--- config.mk ---
export PLATFORM = asap7
export DESIGN_NAME = stage1_dict_ctrl
export DESIGN_NICKNAME = d
export VERILOG_FILES = /design/src/rtl/stage1_dict_ctrl.sv
export SDC_FILE = /design/constraint.sdc
export NUM_CORES = 1
export LEC_CHECK = 0
export ABC_AREA = 1
export ABC_CLOCK_PERIOD_IN_PS = 330
export CORE_MARGIN = 1
export CORE_UTILIZATION = 35
export CORNER = BC
export DETAILED_ROUTE_END_ITERATION = 16
export DONT_BUFFER_PORTS = 1
export SLEW_MARGIN = 15
export SYNTH_ARGS = -nofsm -noshare
export SYNTH_HDL_FRONTEND = slang
export SYNTH_SLANG_ARGS = --single-unit
--- constraint.sdc ---
# times in ps, capacitances in fF
create_clock -name clk -period 330 [get_ports clk]
set_clock_uncertainty 20 [all_clocks]
set_input_delay 33 -clock clk [delete_from_list [all_inputs] [get_ports clk]]
set_output_delay 33 -clock clk [all_outputs]
set_load 1 [all_outputs]
--- src/rtl/stage1_dict_ctrl.sv ---
`default_nettype none
// ============================================================================
// Module      : stage1_dict_ctrl
// Description : Stage-1 dictionary compression controller. Latches a source
//               word, presents it with a 16-entry dictionary to an external
//               comparator, registers the returned code and appends unmatched
//               non-zero words to the dictionary (round-robin replacement).
//               Optional statistics counters: define STAGE1_DICT_CTRL_STATS_EN.
// Revision    : 1.0 - initial release
// ============================================================================
module stage1_dict_ctrl (
    input  logic         clk,
    input  logic         reset,
    input  logic         in_valid,
    input  logic [31:0]  in_word,
    output logic         in_ready,
    input  logic         flush,
    output logic [31:0]  cmp_word_o,
    output logic [511:0] cmp_dict_o,
    input  logic [11:0]  cmp_code_i,
    output logic         out_valid,
    input  logic         out_ready,
    output logic [11:0]  out_code,
    output logic         out_miss,
    output logic [31:0]  out_word,
    output logic [4:0]   dict_count
`ifdef STAGE1_DICT_CTRL_STATS_EN
    ,
    output logic [15:0]  hit_cnt,
    output logic [15:0]  miss_cnt,
    output logic [15:0]  zero_cnt
`endif
);

    localparam logic [1:0] c_IDLE = 2'd0;
    localparam logic [1:0] c_CMP  = 2'd1;
    localparam logic [1:0] c_OUT  = 2'd2;

    localparam logic [4:0] c_DICT_FULL = 5'd16;

    logic [1:0]  r_state;
    logic [31:0] r_dict [16];
    logic [3:0]  r_wr_ptr;
    logic [4:0]  r_count;
    logic [31:0] r_cmp_word;
    logic [11:0] r_out_code;
    logic        r_out_miss;
    logic [31:0] r_out_word;

    logic        w_zero;
    logic        w_miss;
    logic        w_hit;

    // Classification of the word currently in CMP.
    assign w_zero = (r_cmp_word == 32'd0);
    assign w_miss = (cmp_code_i == 12'd0) && !w_zero;
    assign w_hit  = (cmp_code_i[11:8] == 4'b1101) && !w_zero;

    assign in_ready   = (r_state == c_IDLE) && !flush;
    assign out_valid  = (r_state == c_OUT);
    assign cmp_word_o = r_cmp_word;
    assign out_code   = r_out_code;
    assign out_miss   = r_out_miss;
    assign out_word   = r_out_word;
    assign dict_count = r_count;

    // Entry k of the dictionary drives bits [32k+31:32k] of the flat bus.
    genvar g;
    generate
        for (g = 0; g < 16; g++) begin : g_dict
            assign cmp_dict_o[32*g +: 32] = r_dict[g];
        end
    endgenerate

    // Main controller: IDLE -> CMP -> OUT, dictionary update on a miss.
    always_ff @(posedge clk) begin
        if (reset) begin
            r_state    <= c_IDLE;
            r_wr_ptr   <= 4'd0;
            r_count    <= 5'd0;
            r_cmp_word <= 32'd0;
            r_out_code <= 12'd0;
            r_out_miss <= 1'b0;
            r_out_word <= 32'd0;
            for (int k = 0; k < 16; k++) begin
                r_dict[k] <= 32'd0;
            end
        end else begin
            case (r_state)
                c_IDLE: begin
                    if (flush) begin
                        r_wr_ptr <= 4'd0;
                        r_count  <= 5'd0;
                        for (int k = 0; k < 16; k++) begin
                            r_dict[k] <= 32'd0;
                        end
                    end else if (in_valid) begin
                        r_cmp_word <= in_word;
                        r_state    <= c_CMP;
                    end
                end
                c_CMP: begin
                    r_out_code <= cmp_code_i;
                    r_out_word <= r_cmp_word;
                    r_out_miss <= w_miss;
                    if (w_miss) begin
                        r_dict[r_wr_ptr] <= r_cmp_word;
                        r_wr_ptr         <= r_wr_ptr + 4'd1;
                        if (r_count != c_DICT_FULL) begin
                            r_count <= r_count + 5'd1;
                        end
                    end
                    r_state <= c_OUT;
                end
                c_OUT: begin
                    if (out_ready) begin
                        r_state <= c_IDLE;
                    end
                end
                default: r_state <= c_IDLE;
            endcase
        end
    end

`ifdef STAGE1_DICT_CTRL_STATS_EN
    logic [15:0] r_hit_cnt;
    logic [15:0] r_miss_cnt;
    logic [15:0] r_zero_cnt;

    assign hit_cnt  = r_hit_cnt;
    assign miss_cnt = r_miss_cnt;
    assign zero_cnt = r_zero_cnt;

    // Saturating per-class counters; a zero word is counted only as zero.
    always_ff @(posedge clk) begin
        if (reset || (r_state == c_IDLE && flush)) begin
            r_hit_cnt  <= 16'd0;
            r_miss_cnt <= 16'd0;
            r_zero_cnt <= 16'd0;
        end else if (r_state == c_CMP) begin
            if (w_zero) begin
                if (r_zero_cnt != 16'hFFFF) r_zero_cnt <= r_zero_cnt + 16'd1;
            end else if (w_miss) begin
                if (r_miss_cnt != 16'hFFFF) r_miss_cnt <= r_miss_cnt + 16'd1;
            end else if (w_hit) begin
                if (r_hit_cnt != 16'hFFFF) r_hit_cnt <= r_hit_cnt + 16'd1;
            end
        end
    end
`endif

endmodule
`default_nettype wire

--- asap7_excerpts/config.mk ---
# Excerpt of asap7/config.mk
# The design's config.mk overrides what is set with ?=.
export DONT_USE_CELLS          = *x1p*_ASAP7* *xp*_ASAP7*
export DONT_USE_CELLS          += SDF* ICG*
export IO_PLACER_H             ?= M4
export IO_PLACER_V             ?= M5
export PLACE_DENSITY ?= 0.60
export MIN_ROUTING_LAYER       ?= M2
export MIN_CLK_ROUTING_LAYER   ?= M4
export MAX_ROUTING_LAYER       ?= M7
--- asap7_excerpts/tech.lef ---
# Excerpt of asap7/lef/asap7_tech_1x_201209.lef
LAYER M1
  TYPE ROUTING ;
  DIRECTION VERTICAL ;
  PITCH 0.036 ;
  WIDTH 0.018 ;
END M1
LAYER M2
  TYPE ROUTING ;
  DIRECTION HORIZONTAL ;
  WIDTH 0.018 ;
  PITCH 0.045 0.036 ;
END M2
LAYER M3
  TYPE ROUTING ;
  DIRECTION VERTICAL ;
  PITCH 0.036 ;
  WIDTH 0.018 ;
END M3
LAYER M4
  TYPE ROUTING ;
  DIRECTION HORIZONTAL ;
  PITCH 0.048 ;
  WIDTH 0.024 ;
END M4
LAYER M5
  TYPE ROUTING ;
  DIRECTION VERTICAL ;
  PITCH 0.048 ;
  WIDTH 0.024 ;
END M5
LAYER M6
  TYPE ROUTING ;
  DIRECTION HORIZONTAL ;
  PITCH 0.064 ;
  WIDTH 0.032 ;
END M6
LAYER M7
  TYPE ROUTING ;
  DIRECTION VERTICAL ;
  PITCH 0.064 ;
  WIDTH 0.032 ;
  TYPE ROUTING ;
  DIRECTION VERTICAL ;
END M7
# Excerpt of asap7/lef/asap7sc7p5t_28_R_1x_220121a.lef
SITE asap7sc7p5t
  CLASS CORE ;
  SIZE 0.054 BY 0.270 ;
END asap7sc7p5t
--- asap7_excerpts/setRC.tcl ---
# Excerpt of asap7/setRC.tcl
# kohm/um and fF/um, for estimates until the routed wires are extracted.
set_layer_rc -layer M2 -resistance 4.62311E-02 -capacitance 1.84542E-01
set_layer_rc -layer M3 -resistance 3.63251E-02 -capacitance 1.53955E-01
set_layer_rc -layer M4 -resistance 2.03083E-02 -capacitance 1.89434E-01
set_layer_rc -layer M5 -resistance 1.93005E-02 -capacitance 1.71593E-01
set_layer_rc -layer M6 -resistance 1.18619E-02 -capacitance 1.76146E-01
set_layer_rc -layer M7 -resistance 1.25311E-02 -capacitance 1.47030E-01
set_wire_rc -signal -resistance 3.23151E-02 -capacitance 1.73323E-01
set_wire_rc -clock -resistance 5.13971E-02 -capacitance 1.44549E-01
--- asap7_excerpts/cells.lib ---
/* An excerpt, not the whole library; the values are those that the flow read. It holds, for a
   selection of cell families, the type with the most total area after synthesis of the first run.
   Some cells of the worst setup path after synthesis of the first run are included. Some of that
   path's arcs have their delay table, with only the index points near the path's slews and loads.
   Of an arc's conditions, only those that set its delay on the path are kept. Further tables are
   examples, with their first few index points only. All files have the units and conditions of the
   first. Everything else is left out. */
/* asap7/lib/NLDM/asap7sc7p5t_AO_RVT_FF_nldm_211120.lib.gz */
library (asap7sc7p5t_AO_RVT_FF_nldm_211120) {
  delay_model : table_lookup;
  capacitive_load_unit (1,ff);
  leakage_power_unit : "1pW";
  time_unit : "1ps";
  voltage_unit : "1V";
  nom_temperature : 0;
  nom_voltage : 0.77;
  operating_conditions (PVT_0P77V_0C) {
    process : 1;
    temperature : 0;
    voltage : 0.77;
  }
  lu_table_template (delay_template_7x7_x1) {
    variable_1 : input_net_transition;
    variable_2 : total_output_net_capacitance;
  }
  cell (AOI21x1_ASAP7_75t_R) {
    area : 0.11664;
    pin (Y) {
      direction : output;
      function : "(!A1 * !B) + (!A2 * !B)";
      max_capacitance : 23.04;
      timing () {
        related_pin : "A1";
        timing_sense : negative_unate;
        timing_type : combinational;
        cell_rise (delay_template_7x7_x1) {
          index_1 ("10, 20");
          index_2 ("1.44, 2.88, 5.76");
          values ( \
            "10.0689, 13.8955, 21.3279", \
            "11.8893, 16.1288, 23.6446" \
          );
        }
      }
    }
    pin (A1) {
      direction : input;
      capacitance : 1.23979;
    }
    pin (A2) {
      direction : input;
      capacitance : 1.08977;
    }
    pin (B) {
      direction : input;
      capacitance : 1.24162;
    }
  }
}
/* asap7/lib/NLDM/asap7sc7p5t_INVBUF_RVT_FF_nldm_220122.lib.gz */
library (asap7sc7p5t_INVBUF_RVT_FF_nldm_211120) {
  lu_table_template (delay_template_7x7_x1) {
    variable_1 : input_net_transition;
    variable_2 : total_output_net_capacitance;
  }
  cell (BUFx6f_ASAP7_75t_R) {
    area : 0.1458;
    pin (Y) {
      direction : output;
      function : "A";
      max_capacitance : 184.32;
      timing () {
        related_pin : "A";
        timing_sense : positive_unate;
        timing_type : combinational;
        cell_fall (delay_template_7x7_x1) {
          index_1 ("20, 40");
          index_2 ("11.52, 23.04");
          values ( \
            "20.795, 25.6444", \
            "25.426, 30.38" \
          );
        }
      }
    }
    pin (A) {
      direction : input;
      capacitance : 1.33316;
    }
  }
}
/* asap7/lib/NLDM/asap7sc7p5t_OA_RVT_FF_nldm_211120.lib.gz */
library (asap7sc7p5t_OA_RVT_FF_nldm_211120) {
  lu_table_template (delay_template_7x7_x1) {
    variable_1 : input_net_transition;
    variable_2 : total_output_net_capacitance;
  }
  cell (OAI21x1_ASAP7_75t_R) {
    area : 0.11664;
    leakage_power () {
      value : 91.5746;
    }
    pin (Y) {
      direction : output;
      function : "(!A1 * !A2) + (!B)";
      max_capacitance : 46.08;
      timing () {
        related_pin : "B";
        timing_sense : negative_unate;
        timing_type : combinational;
        when : "(!A1 * A2)";
        cell_rise (delay_template_7x7_x1) {
          index_1 ("10, 20");
          index_2 ("0.72, 1.44, 2.88");
          values ( \
            "5.77036, 7.0775, 9.24196", \
            "7.50921, 9.28714, 12.1151" \
          );
        }
      }
    }
    pin (A1) {
      direction : input;
      capacitance : 1.23921;
    }
    pin (A2) {
      direction : input;
      capacitance : 1.07892;
    }
    pin (B) {
      direction : input;
      capacitance : 1.37889;
    }
  }
}
/* asap7/lib/NLDM/asap7sc7p5t_SIMPLE_RVT_FF_nldm_211120.lib.gz */
library (asap7sc7p5t_SIMPLE_RVT_FF_nldm_250407) {
  lu_table_template (delay_template_7x7) {
    variable_1 : input_net_transition;
    variable_2 : total_output_net_capacitance;
  }
  cell (NAND2x1_ASAP7_75t_R) {
    area : 0.08748;
    cell_leakage_power : 73.0228;
    leakage_power () {
      value : 73.0228;
    }
    pin (Y) {
      direction : output;
      function : "(!A) + (!B)";
      max_capacitance : 46.08;
    }
    pin (A) {
      direction : input;
      capacitance : 1.07898;
    }
    pin (B) {
      direction : input;
      capacitance : 1.08055;
    }
  }
  cell (NAND2x2_ASAP7_75t_R) {
    area : 0.1458;
    pin (Y) {
      direction : output;
      function : "(!A) + (!B)";
      max_capacitance : 92.16;
      timing () {
        related_pin : "B";
        timing_sense : negative_unate;
        timing_type : combinational;
        cell_fall (delay_template_7x7) {
          index_1 ("20, 40, 80");
          index_2 ("1.44, 2.88, 5.76, 11.52, 23.04");
          values ( \
            "7.66387, 10.1078, 13.9841, 20.1783, 31.9038", \
            "9.16517, 12.4305, 17.5801, 25.558, 38.0818", \
            "10.6479, 14.888, 21.7986, 32.4248, 48.6971" \
          );
        }
      }
    }
    pin (A) {
      direction : input;
      capacitance : 2.09909;
    }
    pin (B) {
      direction : input;
      capacitance : 2.22176;
    }
  }
  cell (NOR2x1_ASAP7_75t_R) {
    area : 0.08748;
    pin (Y) {
      direction : output;
      function : "(!A * !B)";
      max_capacitance : 46.08;
      timing () {
        related_pin : "A";
        timing_sense : negative_unate;
        timing_type : combinational;
        cell_fall (delay_template_7x7) {
          index_1 ("5, 10, 20, 40");
          index_2 ("0.72, 1.44, 2.88");
          values ( \
            "6.96654, 8.75091, 12.1944", \
            "8.47459, 10.2766, 13.7406", \
            "10.7685, 13.0528, 16.8839", \
            "13.8616, 16.8677, 21.8466" \
          );
        }
      }
    }
    pin (A) {
      direction : input;
      capacitance : 1.08944;
    }
    pin (B) {
      direction : input;
      capacitance : 1.10419;
    }
  }
  cell (NOR2x2_ASAP7_75t_R) {
    area : 0.1458;
    pin (Y) {
      direction : output;
      function : "(!A * !B)";
      max_capacitance : 92.16;
      timing () {
        related_pin : "B";
        timing_sense : negative_unate;
        timing_type : combinational;
        cell_rise (delay_template_7x7) {
          index_1 ("10, 20");
          index_2 ("2.88, 5.76, 11.52, 23.04");
          values ( \
            "9.57951, 13.4041, 20.9057, 35.7729", \
            "12.0381, 16.54, 24.08, 38.9748" \
          );
        }
      }
    }
    pin (A) {
      direction : input;
      capacitance : 2.10831;
    }
    pin (B) {
      direction : input;
      capacitance : 2.22658;
    }
  }
}
/* asap7/lib/NLDM/asap7sc7p5t_SEQ_RVT_FF_nldm_220123.lib */
library (asap7sc7p5t_SEQ_RVT_FF_nldm_220123) {
  lu_table_template (delay_template_7x7) {
    variable_1 : input_net_transition;
    variable_2 : total_output_net_capacitance;
  }
  power_lut_template (passive_power_template_7x1) {
    variable_1 : input_transition_time;
  }
  cell (DFFHQNx1_ASAP7_75t_R) {
    area : 0.2916;
    leakage_power () {
      value : 150.698;
    }
    pin (QN) {
      direction : output;
      function : "IQN";
      max_capacitance : 46.08;
      timing () {
        related_pin : "CLK";
        timing_sense : non_unate;
        timing_type : rising_edge;
        cell_fall (delay_template_7x7) {
          index_1 ("5, 10, 20");
          index_2 ("2.88, 5.76, 11.52");
          values ( \
            "41.5655, 50.4255, 65.2031", \
            "43.095, 51.954, 66.7169", \
            "45.8049, 54.6668, 69.46" \
          );
        }
      }
    }
    pin (CLK) {
      direction : input;
      capacitance : 0.52201;
      internal_power () {
        when : "(!D * !QN)";
        fall_power (passive_power_template_7x1) {
          index_1 ("5, 10");
          values ( \
            "0.729938, 0.724046" \
          );
        }
      }
    }
    pin (D) {
      direction : input;
      capacitance : 0.62135;
    }
    ff (IQN,IQNN) {
      clocked_on : "CLK";
      next_state : "!D";
    }
  }
}
; Use of the excerpt's cells after synthesis of the first run
[synth_cell_usage]
columns = lib_cell, count, total_area_um2
row1 = DFFHQNx1, 600, 174.960
row2 = OAI21x1, 533, 62.169
row3 = NAND2x1, 511, 44.702
row4 = BUFx6f, 87, 12.685
row5 = NAND2x2, 69, 10.060
row6 = NOR2x1, 33, 2.887
row7 = NOR2x2, 14, 2.041
row8 = AOI21x1, 8, 0.933
row9 = types not in the excerpt (18), 850, 50.695
row10 = total, 2705, 361.132

; Worst setup path after synthesis of the first run, arc by arc
; No wires, ideal clock.
[synth_path_start]
path_type = register to register
launch_clock_arrival_ps = 0.0
[synth_arcs]
columns = lib_cell, arc, edge_in_out, input_transition_ps, fanout, load_fF, arc_delay_ps
row1 = DFFHQNx1, CLK -> QN, rise -> fall, 0.0, 3, 3.41, 41.7
row2 = NAND2x1, A -> Y, fall -> rise, 27.2, 1, 1.05, 15.0
row3 = NOR2x1, A -> Y, rise -> fall, 16.1, 2, 1.60, 12.4
row4 = NAND2x1, A -> Y, fall -> rise, 14.2, 1, 1.05, 11.6
row5 = NOR2x1, A -> Y, rise -> fall, 13.1, 1, 1.24, 10.6
row6 = AOI21x1, A1 -> Y, fall -> rise, 11.9, 5, 5.64, 21.5
row7 = NAND2x2, B -> Y, rise -> fall, 37.9, 5, 7.46, 19.5
row8 = BUFx6f, A -> Y, fall -> fall, 26.3, 10, 15.36, 23.9
row9 = NOR2x2, B -> Y, fall -> rise, 16.9, 5, 6.16, 16.1
row10 = BUFx6f, A -> Y, rise -> rise, 23.1, 10, 22.18, 25.5
row11 = NAND2x2, B -> Y, rise -> fall, 26.0, 1, 1.38, 8.0
row12 = OAI21x1, B -> Y, fall -> rise, 10.3, 1, 0.62, 5.6
[synth_path_end]
arrival_ps = 211.4
t_required_ps = 295.5
path_slack_ps = 84.1

==> reports/metrics.yaml, run 1 <==
status: "completed"
m4WireLength_um: 1190
hold_depth: 6
maxCapViolCount: 0
switching_share: 0.251
h-tree-depth: 2
leakage_uw: 0.242
vias: 23200
clk_transition_reported_paths_ps: 14
synthSimpleGateAreaFrac: 0.174
cts_tree: "done"
p_comb_frac: 0.081
fin_util: 0.385
powerDensity_nw_per_um2: 13900
slew_headroom: 0.434
synth-adder-area-share: 0
cts_resized: 0
first_global_vias: 21000
m3_length_um: 4750
wirelength_um: 10200
grt_max_degree: 85
rr_worst_depth: 10
startpoint_type: "flip-flop"
worst_ep_arrival_time_ps: 344
clk_path_buf_depth: 3
vdd_drop_max_mv: 9.56
numCtsBuffers: 34
power.switching_uw: 1370
final-max-slew-violation-count: 0
overflow: 0
ios: 645
stdcell_area_um2: 393
worst-path-max-fanout: 22
p_seq_frac: 0.511
cts_setup_buffers: 0
yosys_register_bits: 600
track_usage: 0.103
setup_violations: 0
end_kind: "flip-flop"
whs_ps: 7.77
synth-xor-area-share: 0.000888
synth-compound-area-share: 0.212
syn_to_final_growth_pct: 8.89
cts_root_buffer: "BUFx8"
dieWidth_um: 34.1
place_ws_ps: 36.4
dr.pass1.iters: 4
layout.nets: 2961
drtIter0Drc: 343
clock_power_share: 0.408
ctsHoldBuffers: 247
finalHoldViolCount: 0
drt_drc_violations_left: 0
wl_m2_um: 3850
crit_required_ps: 365
drive_gt1_frac: 0.216
core_region_area_um2: 1020
hp-class: "input pin to flip-flop"
multiInputGateArea_um2: 140
initial_core_util: 0.353
die_area_um2: 1160
synth_comb_area_leader: "compound AO/OA/AOI/OAI gates"
fmax_mhz: 3240
viasPerCell: 7.18
cellInternalPower_uw: 4080
die_height_um: 34.1
final_common_cell: "DFFHQNx1"
finalSetupTns_ps: 0
layout_setup_ws_ps: 21.6
place_area_um2: 360
ys_seq_area_frac: 0.484
fin_crit_ps: 308
yosysWarnings: 1
syn_area_per_cell_um2: 0.134
grt_pass1_wl_um: 14200
seq_area_um2: 175
rsz0062_at_grt: "no"
fillers: 4934
wire_per_inst_um: 3.16
syn_area_um2: 361
final_cell_mix: "DFFHQNx1, INVx1, OAI21x1"
cts_sinks: 600
antenna_left: 0
port_buffers: 0
path_class: "flip-flop to flip-flop"
finalCritPeriodShare: 0.934
max_slew.worst_pin.slew_ps: 181
fp-row-count: 118
clock_latency_ps: 74
ys_types: 26
synthesis.instances: 2705
gp_congestion: 0.566
antenna_cells: 0
synth_nets: 2754
hpwl_um: 7360
-- logic make-up (layout without fill, tap and decap cells) --
logic type | Yosys count | count (layout)
buf+inv | 777 | 1007
compound gates | 669 | 669
simple gates | 657 | 657
flops | 600 | 600
xor+xnor | 2 | 2
-- per-stage QoR --
step,power [µW],cells
after floorplan,3210,2705
final,5450,3231
after global placement,3250,2925
after detailed placement,3250,2925
after global routing,5560,3231
after CTS,5480,3231
-- final timing paths --
check | from | end | slack, ps
worst min-delay path | in_word[14] | cmp_word_o[14]$_SDFFE_PP0P_ | 8
worst max-delay path | r_state[1]$_SDFFE_PP0P_ | r_dict[5][27]$_SDFFCE_PN0P_ | 22
worst max register to register | r_state[1]$_SDFFE_PP0P_ | r_dict[5][27]$_SDFFCE_PN0P_ | 22
worst min register to register | r_dict[12][20]$_SDFFCE_PN0P_ | r_dict[12][20]$_SDFFCE_PN0P_ | 15
-- registers in the layout, summed over array words and instances, names as in the netlist --
register    flops
cmp_word_o     32
dict_count      5
out_code       12
out_miss        1
out_word       32
r_dict        512
r_state         2
r_wr_ptr        4
-- layer usage --
metal  vias up  share of wire  track usage
M3        1547           0.46        0.204
M5           6          0.042       0.0237
M1        8518              -            -
M6           0              0            0
M4         406           0.12       0.0434
M7           -              0            0
M2       12700           0.38        0.231
-- layout make-up --
class	count	area share
Clock inverter	10	0.00501
Timing Repair Buffer	335	0.0697
Multi-Input combinational cell	1328	0.355
Inverter	613	0.0690
Clock buffer	49	0.0343
Sequential cell	600	0.445
Tap cell	296	0.0219
-- power groups by stage --
stage | registers, µW | clock network, µW | logic, µW
finish | 2780 | 2220 | 441
global route | 2780 | 2320 | 461
detailed placement | 2880 | 0 | 371
floorplan | 2880 | 0 | 334
CTS | 2790 | 2240 | 443
global placement | 2880 | 0 | 372
-- synthesized netlist by cell type --
cell | number | share of area
NAND3x1 | 1 | 0.00044
OR4x1 | 11 | 0.0031
OA21x2 | 90 | 0.025
BUFx6f | 87 | 0.035
AO21x1 | 5 | 0.0012
OR4x2 | 6 | 0.0019
NOR2x1 | 33 | 0.0080
OA211x2 | 33 | 0.011
INVx2 | 19 | 0.0031
BUFx4f | 13 | 0.0042
BUFx5 | 1 | 0.00032
BUFx12f | 1 | 0.00073
AND2x2 | 4 | 0.00097
NAND2x1 | 511 | 0.12
AOI21x1 | 8 | 0.0026
OAI21x1 | 533 | 0.17
BUFx2 | 39 | 0.0079
XOR2x2 | 2 | 0.00089
INVx3 | 1 | 0.00020
DFFHQNx1 | 600 | 0.48
BUFx3 | 23 | 0.0056
OR3x1 | 1 | 0.00024
INVx1 | 593 | 0.072
NOR2x2 | 14 | 0.0057
NAND2x2 | 69 | 0.028
AND3x1 | 7 | 0.0017
-- critical path: stages, from the launching register on --
cell      delay (ps)
DFFHQNx1          51
NAND3x1           24
NOR2x1            11
NAND2x1           10
BUFx2             16
AOI21x1           16
NAND2x2           25
BUFx6f            23
OAI21x1           13
BUFx3             30
OAI21x1           18
Note: power is estimated with default switching activity, not from simulation.
==> run 2, diff against run 1 <==
--- a/config.mk
+++ b/config.mk
@@ -6,7 +6,7 @@
 export NUM_CORES = 1
 export LEC_CHECK = 0
 export ABC_AREA = 1
-export ABC_CLOCK_PERIOD_IN_PS = 330
+export ABC_CLOCK_PERIOD_IN_PS = 370
 export CORE_MARGIN = 1
 export CORE_UTILIZATION = 35
 export CORNER = BC
==> constraint.sdc (replaced) <==
# times in ps, capacitances in fF
create_clock -name clk -period 370 [get_ports clk]
set_clock_uncertainty 20 [all_clocks]
set_input_delay 37 -clock clk [delete_from_list [all_inputs] [get_ports clk]]
set_output_delay 37 -clock clk [all_outputs]
set_load 1 [all_outputs]
==> run 2 against run 1 <==
  * Core utilization fell by 0.39 points
  * Flip-flop and latch count is the same
  * Global-route usage hardly changed
  * Critical path depth is 1 higher
  * Non-clock buffer count shrank 26
  * Combinational power decreased by 11%
  * Sequential share of layout area up 0.46 points
  * Design area decreased by 1.0%
  * Die area unchanged
  * Wire length decreased by 0.34%
  * Critical path type unchanged
  * Largest cell class unchanged
  * Largest power group unchanged
==> reports/metrics.yaml, run 2 (same netlist as run 1, synthesis figures left out) <==
status: "completed"
fin_crit_ps: 340  # +31.7 ps
max_slew.worst_pin.slew_ps: 218  # +36.6 ps
slew_headroom: 0.319  # -0.114
critPathMaxStageDelay_ps: 52  # about the same
setup_violations: 0  # unchanged
syn_to_final_growth_pct: 7.78
crit_required_ps: 409  # +44 ps
cts_sinks: 600  # unchanged
grt_pass1_wl_um: 14100  # -0.32%
seq_area_um2: 175  # unchanged
largest_register: "r_dict"
viasPerCell: 7.23  # +0.64%
dieWidth_um: 34.1  # unchanged
wirelength_um: 10200  # -0.34%
dr.pass1.iters: 4  # unchanged
initial_core_util: 0.353  # unchanged
fmax_mhz: 2940  # -9.3%
drtIter0Drc: 384  # +12%
place_area_um2: 358  # -0.49%
cts_root_buffer: "BUFx8"
die_height_um: 34.1  # unchanged
path_class: "flip-flop to flip-flop"
track_usage: 0.102  # -0.000197
path_buf_inv: 4  # +1
die_area_um2: 1160  # unchanged
crit_family: "buffers and inverters"
ios: 645  # unchanged
crit_slowest_cell: "DFFHQNx1"
final-max-slew-violation-count: 0  # unchanged
startpoint_type: "flip-flop"
powerDensity_nw_per_um2: 12200  # -12%
end_kind: "flip-flop"
core_region_area_um2: 1020  # unchanged
maxCapViolCount: 0  # unchanged
first_global_vias: 20700  # -1.8%
rsz0062_at_grt: "no"
finalCritPeriodShare: 0.919  # -0.0153
hp-class: "input pin to flip-flop"
stdcell_area_um2: 389  # -1.0%
cts_resized: 0  # unchanged
cts_tree: "done"
worst_ep_arrival_time_ps: 380  # +36 ps
h-tree-depth: 2  # unchanged
gp_congestion: 0.565  # -0.16%
clk_transition_reported_paths_ps: 19  # +4 ps
finalHoldViolCount: 0  # unchanged
drive_gt1_frac: 0.210  # -0.00646
clock_latency_ps: 77  # +3 ps
antenna_left: 0  # unchanged
grt_max_degree: 85  # unchanged
port_buffers: 0  # unchanged
fp-row-count: 118  # unchanged
layout.nets: 2935  # -0.88%
finalSetupTns_ps: 0  # unchanged
drt_drc_violations_left: 0  # unchanged
multiInputGateArea_um2: 140  # unchanged
largest_reg_flops: 512  # unchanged
worstPathCellList: "NAND3x1 -> NOR2x1 -> BUFx2 -> NAND2x1 -> BUFx2 -> AOI21x1 -> NAND2x2 -> BUFx3 -> OAI21x1 -> BUFx6f -> OAI21x1"
final_cell_mix: "DFFHQNx1, INVx1, OAI21x1"
antenna_cells: 0  # unchanged
vias: 23200  # -0.11%
vdd_drop_max_mv: 4.98  # -48%
hpwl_um: 7260  # -1.4%
fillers: 4869  # -1.3%
leakage_uw: 0.238  # -1.6%
final_common_cell: "DFFHQNx1"
worst-path-max-fanout: 21  # -4.5%
numCtsBuffers: 34  # unchanged
clk_path_buf_depth: 3  # unchanged
wire_per_inst_um: 3.18  # +0.40%
overflow: 0  # unchanged
[run 2: cell types whose count changed in the layout (fill, tap and decap cells not counted), sizes merged]
cell / change
BUF: -31
CKINVDC: -3
INV: +10
[run 2: worst paths after layout]
| kind | start | endpoint | slack, ps | cells after the start |
|---|---|---|---|---|
| max reg2reg | r_state[1]$_SDFFE_PP0P_ | r_dict[0][26]$_SDFFCE_PN0P_ | 30 | 11 |
| min | cmp_code_i[5] | out_miss$_SDFFE_PP0P_ | 7 | 7 |
| min reg2reg | r_dict[9][0]$_SDFFCE_PN0P_ | r_dict[9][0]$_SDFFCE_PN0P_ | 15 | 1 |
| max | r_state[1]$_SDFFE_PP0P_ | r_dict[0][26]$_SDFFCE_PN0P_ | 30 | 11 |
[run 2: what timing repair did]
action | in CTS | in global routing
setup buffers | 0 | 0
hold buffers | 240 | 0
endpoints found under the hold margin | 59 | 0
[run 2: layout make-up]
class	instances	area share
sequential	600	0.450
clock inverter	17	0.00472
multi-input combinational	1328	0.359
timing repair buffer	309	0.0645
tap	296	0.0222
clock buffer	44	0.0305
inverter	613	0.0697
[run 2: per-layer routing]
layer / track usage / vias to the layer above / routed length (µm)
M7: 0 / - / 0
M6: 0 / 0 / 0
M5: 0.0220 / 2 / 414
M4: 0.0439 / 400 / 1150
M3: 0.198 / 1488 / 4620
M2: 0.238 / 12800 / 4000
M1: - / 8468 / -
[run 2: power breakdown]
part / switching, µW / internal (µW)
Clock: 938 / 933
Combinational: 269 / 122
Sequential: 16.8 / 2470
[run 2: tightest hold or removal path, stage by stage]
cell	delay, ps
NOR2x1	5
NAND2x1	7
NOR2x1	10
NAND2x1	9
BUFx2	13
AOI21x1	13
AO21x1	19
[run 2: through the flow]
stage / utilization / setup slack [ps] / instances / power (µW) / hold WS, ps
final: 0.381 / 29.9 / 3207 / 4750 / 7.11
after CTS: 0.381 / 32.7 / 3207 / 4770 / 0.0679
after detailed placement: 0.350 / 50.0 / 2906 / 2900 / 15.0
after floorplan: - / 124 / 2705 / 2870 / 14.0
after global routing: 0.381 / 21.3 / 3207 / 4850 / 2.57
after global placement: 0.350 / 54.1 / 2906 / 2900 / 14.7
==> run 3, diff against run 2 <==
==> constraint.sdc (replaced) <==
# times in ps, capacitances in fF
create_clock -name clk -period 370 [get_ports clk]
set_clock_uncertainty 20 [all_clocks]
set_input_delay 37 -clock clk [delete_from_list [all_inputs] [get_ports clk]]
set_output_delay 37 -clock clk [all_outputs]
set_load 2 [all_outputs]
==> run 3 against run 2 <==
  * Flip-flop and latch count stayed put
  * Sequential power hardly changed
  * Die area stayed put
  * Via count is 0.14% lower
  * Total power is 2.3% higher
  * Critical endpoint is now r_dict[3][31]$_SDFFCE_PN0P_
==> reports/metrics.yaml, run 3 (same netlist as run 1, synthesis figures left out) <==
status: "completed"
path_class: "flip-flop to flip-flop"
wire_per_inst_um: 3.18  # about the same
max_slew.worst_pin.slew_ps: 228  # +10.6 ps
die_height_um: 34.1  # unchanged
worst_ep_arrival_time_ps: 390  # +11 ps
finalCritPeriodShare: 0.933  # +0.0135
finalSetupTns_ps: 0  # unchanged
crit_required_ps: 415  # +6 ps
initial_core_util: 0.353  # unchanged
numCtsBuffers: 34  # unchanged
layout.cells.non_filler: 3212  # +0.16%
finalHoldViolCount: 0  # unchanged
core_region_area_um2: 1020  # unchanged
fp-row-count: 118  # unchanged
wirelength_um: 10200  # +0.14%
fmax_mhz: 2900  # -1.5%
fin_crit_ps: 345  # +5.01 ps
vdd_drop_max_mv: 5.44  # +9.4%
final_common_cell: "DFFHQNx1"
startpoint_type: "flip-flop"
leakage_uw: 0.240  # +0.62%
largest_reg_flops: 512  # unchanged
hp-class: "input pin to flip-flop"
clk_transition_reported_paths_ps: 16  # -3 ps
antenna_cells: 0  # unchanged
wl_m2_um: 3900  # -2.4%
antenna_left: 0  # unchanged
layout.nets: 2941  # +0.20%
clk_path_buf_depth: 3  # unchanged
worst-path-max-fanout: 32  # +52%
dieWidth_um: 34.1  # unchanged
grt_pass1_wl_um: 14200  # +0.69%
die_area_um2: 1160  # unchanged
drtIter0Drc: 429  # +12%
slew_headroom: 0.286  # -0.0332
post-place-cells: 2912  # +0.21%
cts_resized: 0  # unchanged
hpwl_um: 7330  # +0.85%
cts_tree: "done"
largest_register: "r_dict"
cts_setup_buffers: 0  # unchanged
rsz0062_at_grt: "no"
drive_gt1_frac: 0.211  # +0.00136
ios: 645  # unchanged
maxCapViolCount: 0  # unchanged
cts_root_buffer: "BUFx8"
final_cell_mix: "DFFHQNx1, INVx1, OAI21x1"
drt_drc_violations_left: 0  # unchanged
fillers: 4918  # +1.0%
m4WireLength_um: 1180  # +2.5%
final-max-slew-violation-count: 0  # unchanged
h-tree-depth: 2  # unchanged
grt_max_degree: 85  # unchanged
powerDensity_nw_per_um2: 12400  # +1.8%
track_usage: 0.102  # about the same
dr.pass1.iters: 4  # unchanged
viasPerCell: 7.21  # -0.30%
ctsHoldBuffers: 240  # unchanged
gp_congestion: 0.564  # -0.28%
syn_to_final_growth_pct: 8.23
overflow: 0  # unchanged
end_kind: "flip-flop"
clock_latency_ps: 75  # -3 ps
first_global_vias: 20800  # +0.66%
m3_length_um: 4710  # +2.0%
vias: 23100  # -0.14%
port_buffers: 0  # unchanged
setup_violations: 0  # unchanged
cts_sinks: 600  # unchanged
run 3: changes by cell type in the layout (fill, tap and decap cells not counted), sizes merged:
cell / delta
BUF: +11
CKINVDC: +1
INV: -7
run 3: final timing paths:
| path | from | endpoint | slack [ps] | cells after the start |
|---|---|---|---|---|
| max | r_state[1]$_SDFFE_PP0P_ | r_dict[3][31]$_SDFFCE_PN0P_ | 25 | 11 |
| min | in_word[11] | cmp_word_o[11]$_SDFFE_PP0P_ | 10 | 6 |
| max reg2reg | r_state[1]$_SDFFE_PP0P_ | r_dict[3][31]$_SDFFCE_PN0P_ | 25 | 11 |
| min reg2reg | r_dict[12][3]$_SDFFCE_PN0P_ | r_dict[12][3]$_SDFFCE_PN0P_ | 15 | 1 |
run 3: routing by layer:
| layer | track usage | share of wire | vias to the layer above |
|---|---|---|---|
| M5 | 0.0207 | 0.039 | 4 |
| M6 | 0 | 0 | 0 |
| M3 | 0.202 | 0.46 | 1472 |
| M7 | 0 | 0 | - |
| M1 | - | - | 8479 |
| M4 | 0.0456 | 0.12 | 402 |
| M2 | 0.232 | 0.38 | 12800 |
run 3: where the power goes:
group | switching [µW] | internal [µW] | leakage (µW)
registers | 16.1 | 2470 | 0.0989
logic | 277 | 123 | 0.127
clock network | 921 | 1050 | 0.0143
run 3: stage by stage:
| stage | hold slack [ps] | total power, µW | utilization | setup WS (ps) | instance area (µm²) |
|---|---|---|---|---|---|
| 6_report | 10.4 | 4850 | 0.382 | 24.9 | 391 |
| 4_1_cts | 0.0813 | 4870 | 0.382 | 40.8 | 391 |
| 5_1_grt | 4.97 | 4950 | 0.382 | 9.34 | 391 |
| 3_3_place_gp | 14.6 | 2910 | 0.351 | 61.8 | 358 |
| 2_1_floorplan | 14.0 | 2870 | - | 124 | 361 |
| 3_5_place_dp | 14.9 | 2910 | 0.351 | 60.4 | 358 |
run 3: cell type report:
class	count	area (µm²)	share of cell area
clock buffers	49	13.6	0.0347
clock inverters	11	1.43	0.00366
inverters	613	27.1	0.0694
multi-input cells	1328	140	0.357
flip-flops and latches	600	175	0.448
well taps	296	8.63	0.0221
repair buffers	315	25.5	0.0651
run 3: worst max-delay path, stage by stage (launching register included):
cell and delay [ps]:
DFFHQNx1 51, NAND3x1 24, NOR2x1 9, BUFx2 14, NAND2x1 6, BUFx2 16, AOI21x1 17, NAND2x2 19
BUFx6f 24, NOR2x2 49, NAND2x1 32, OAI21x1 12
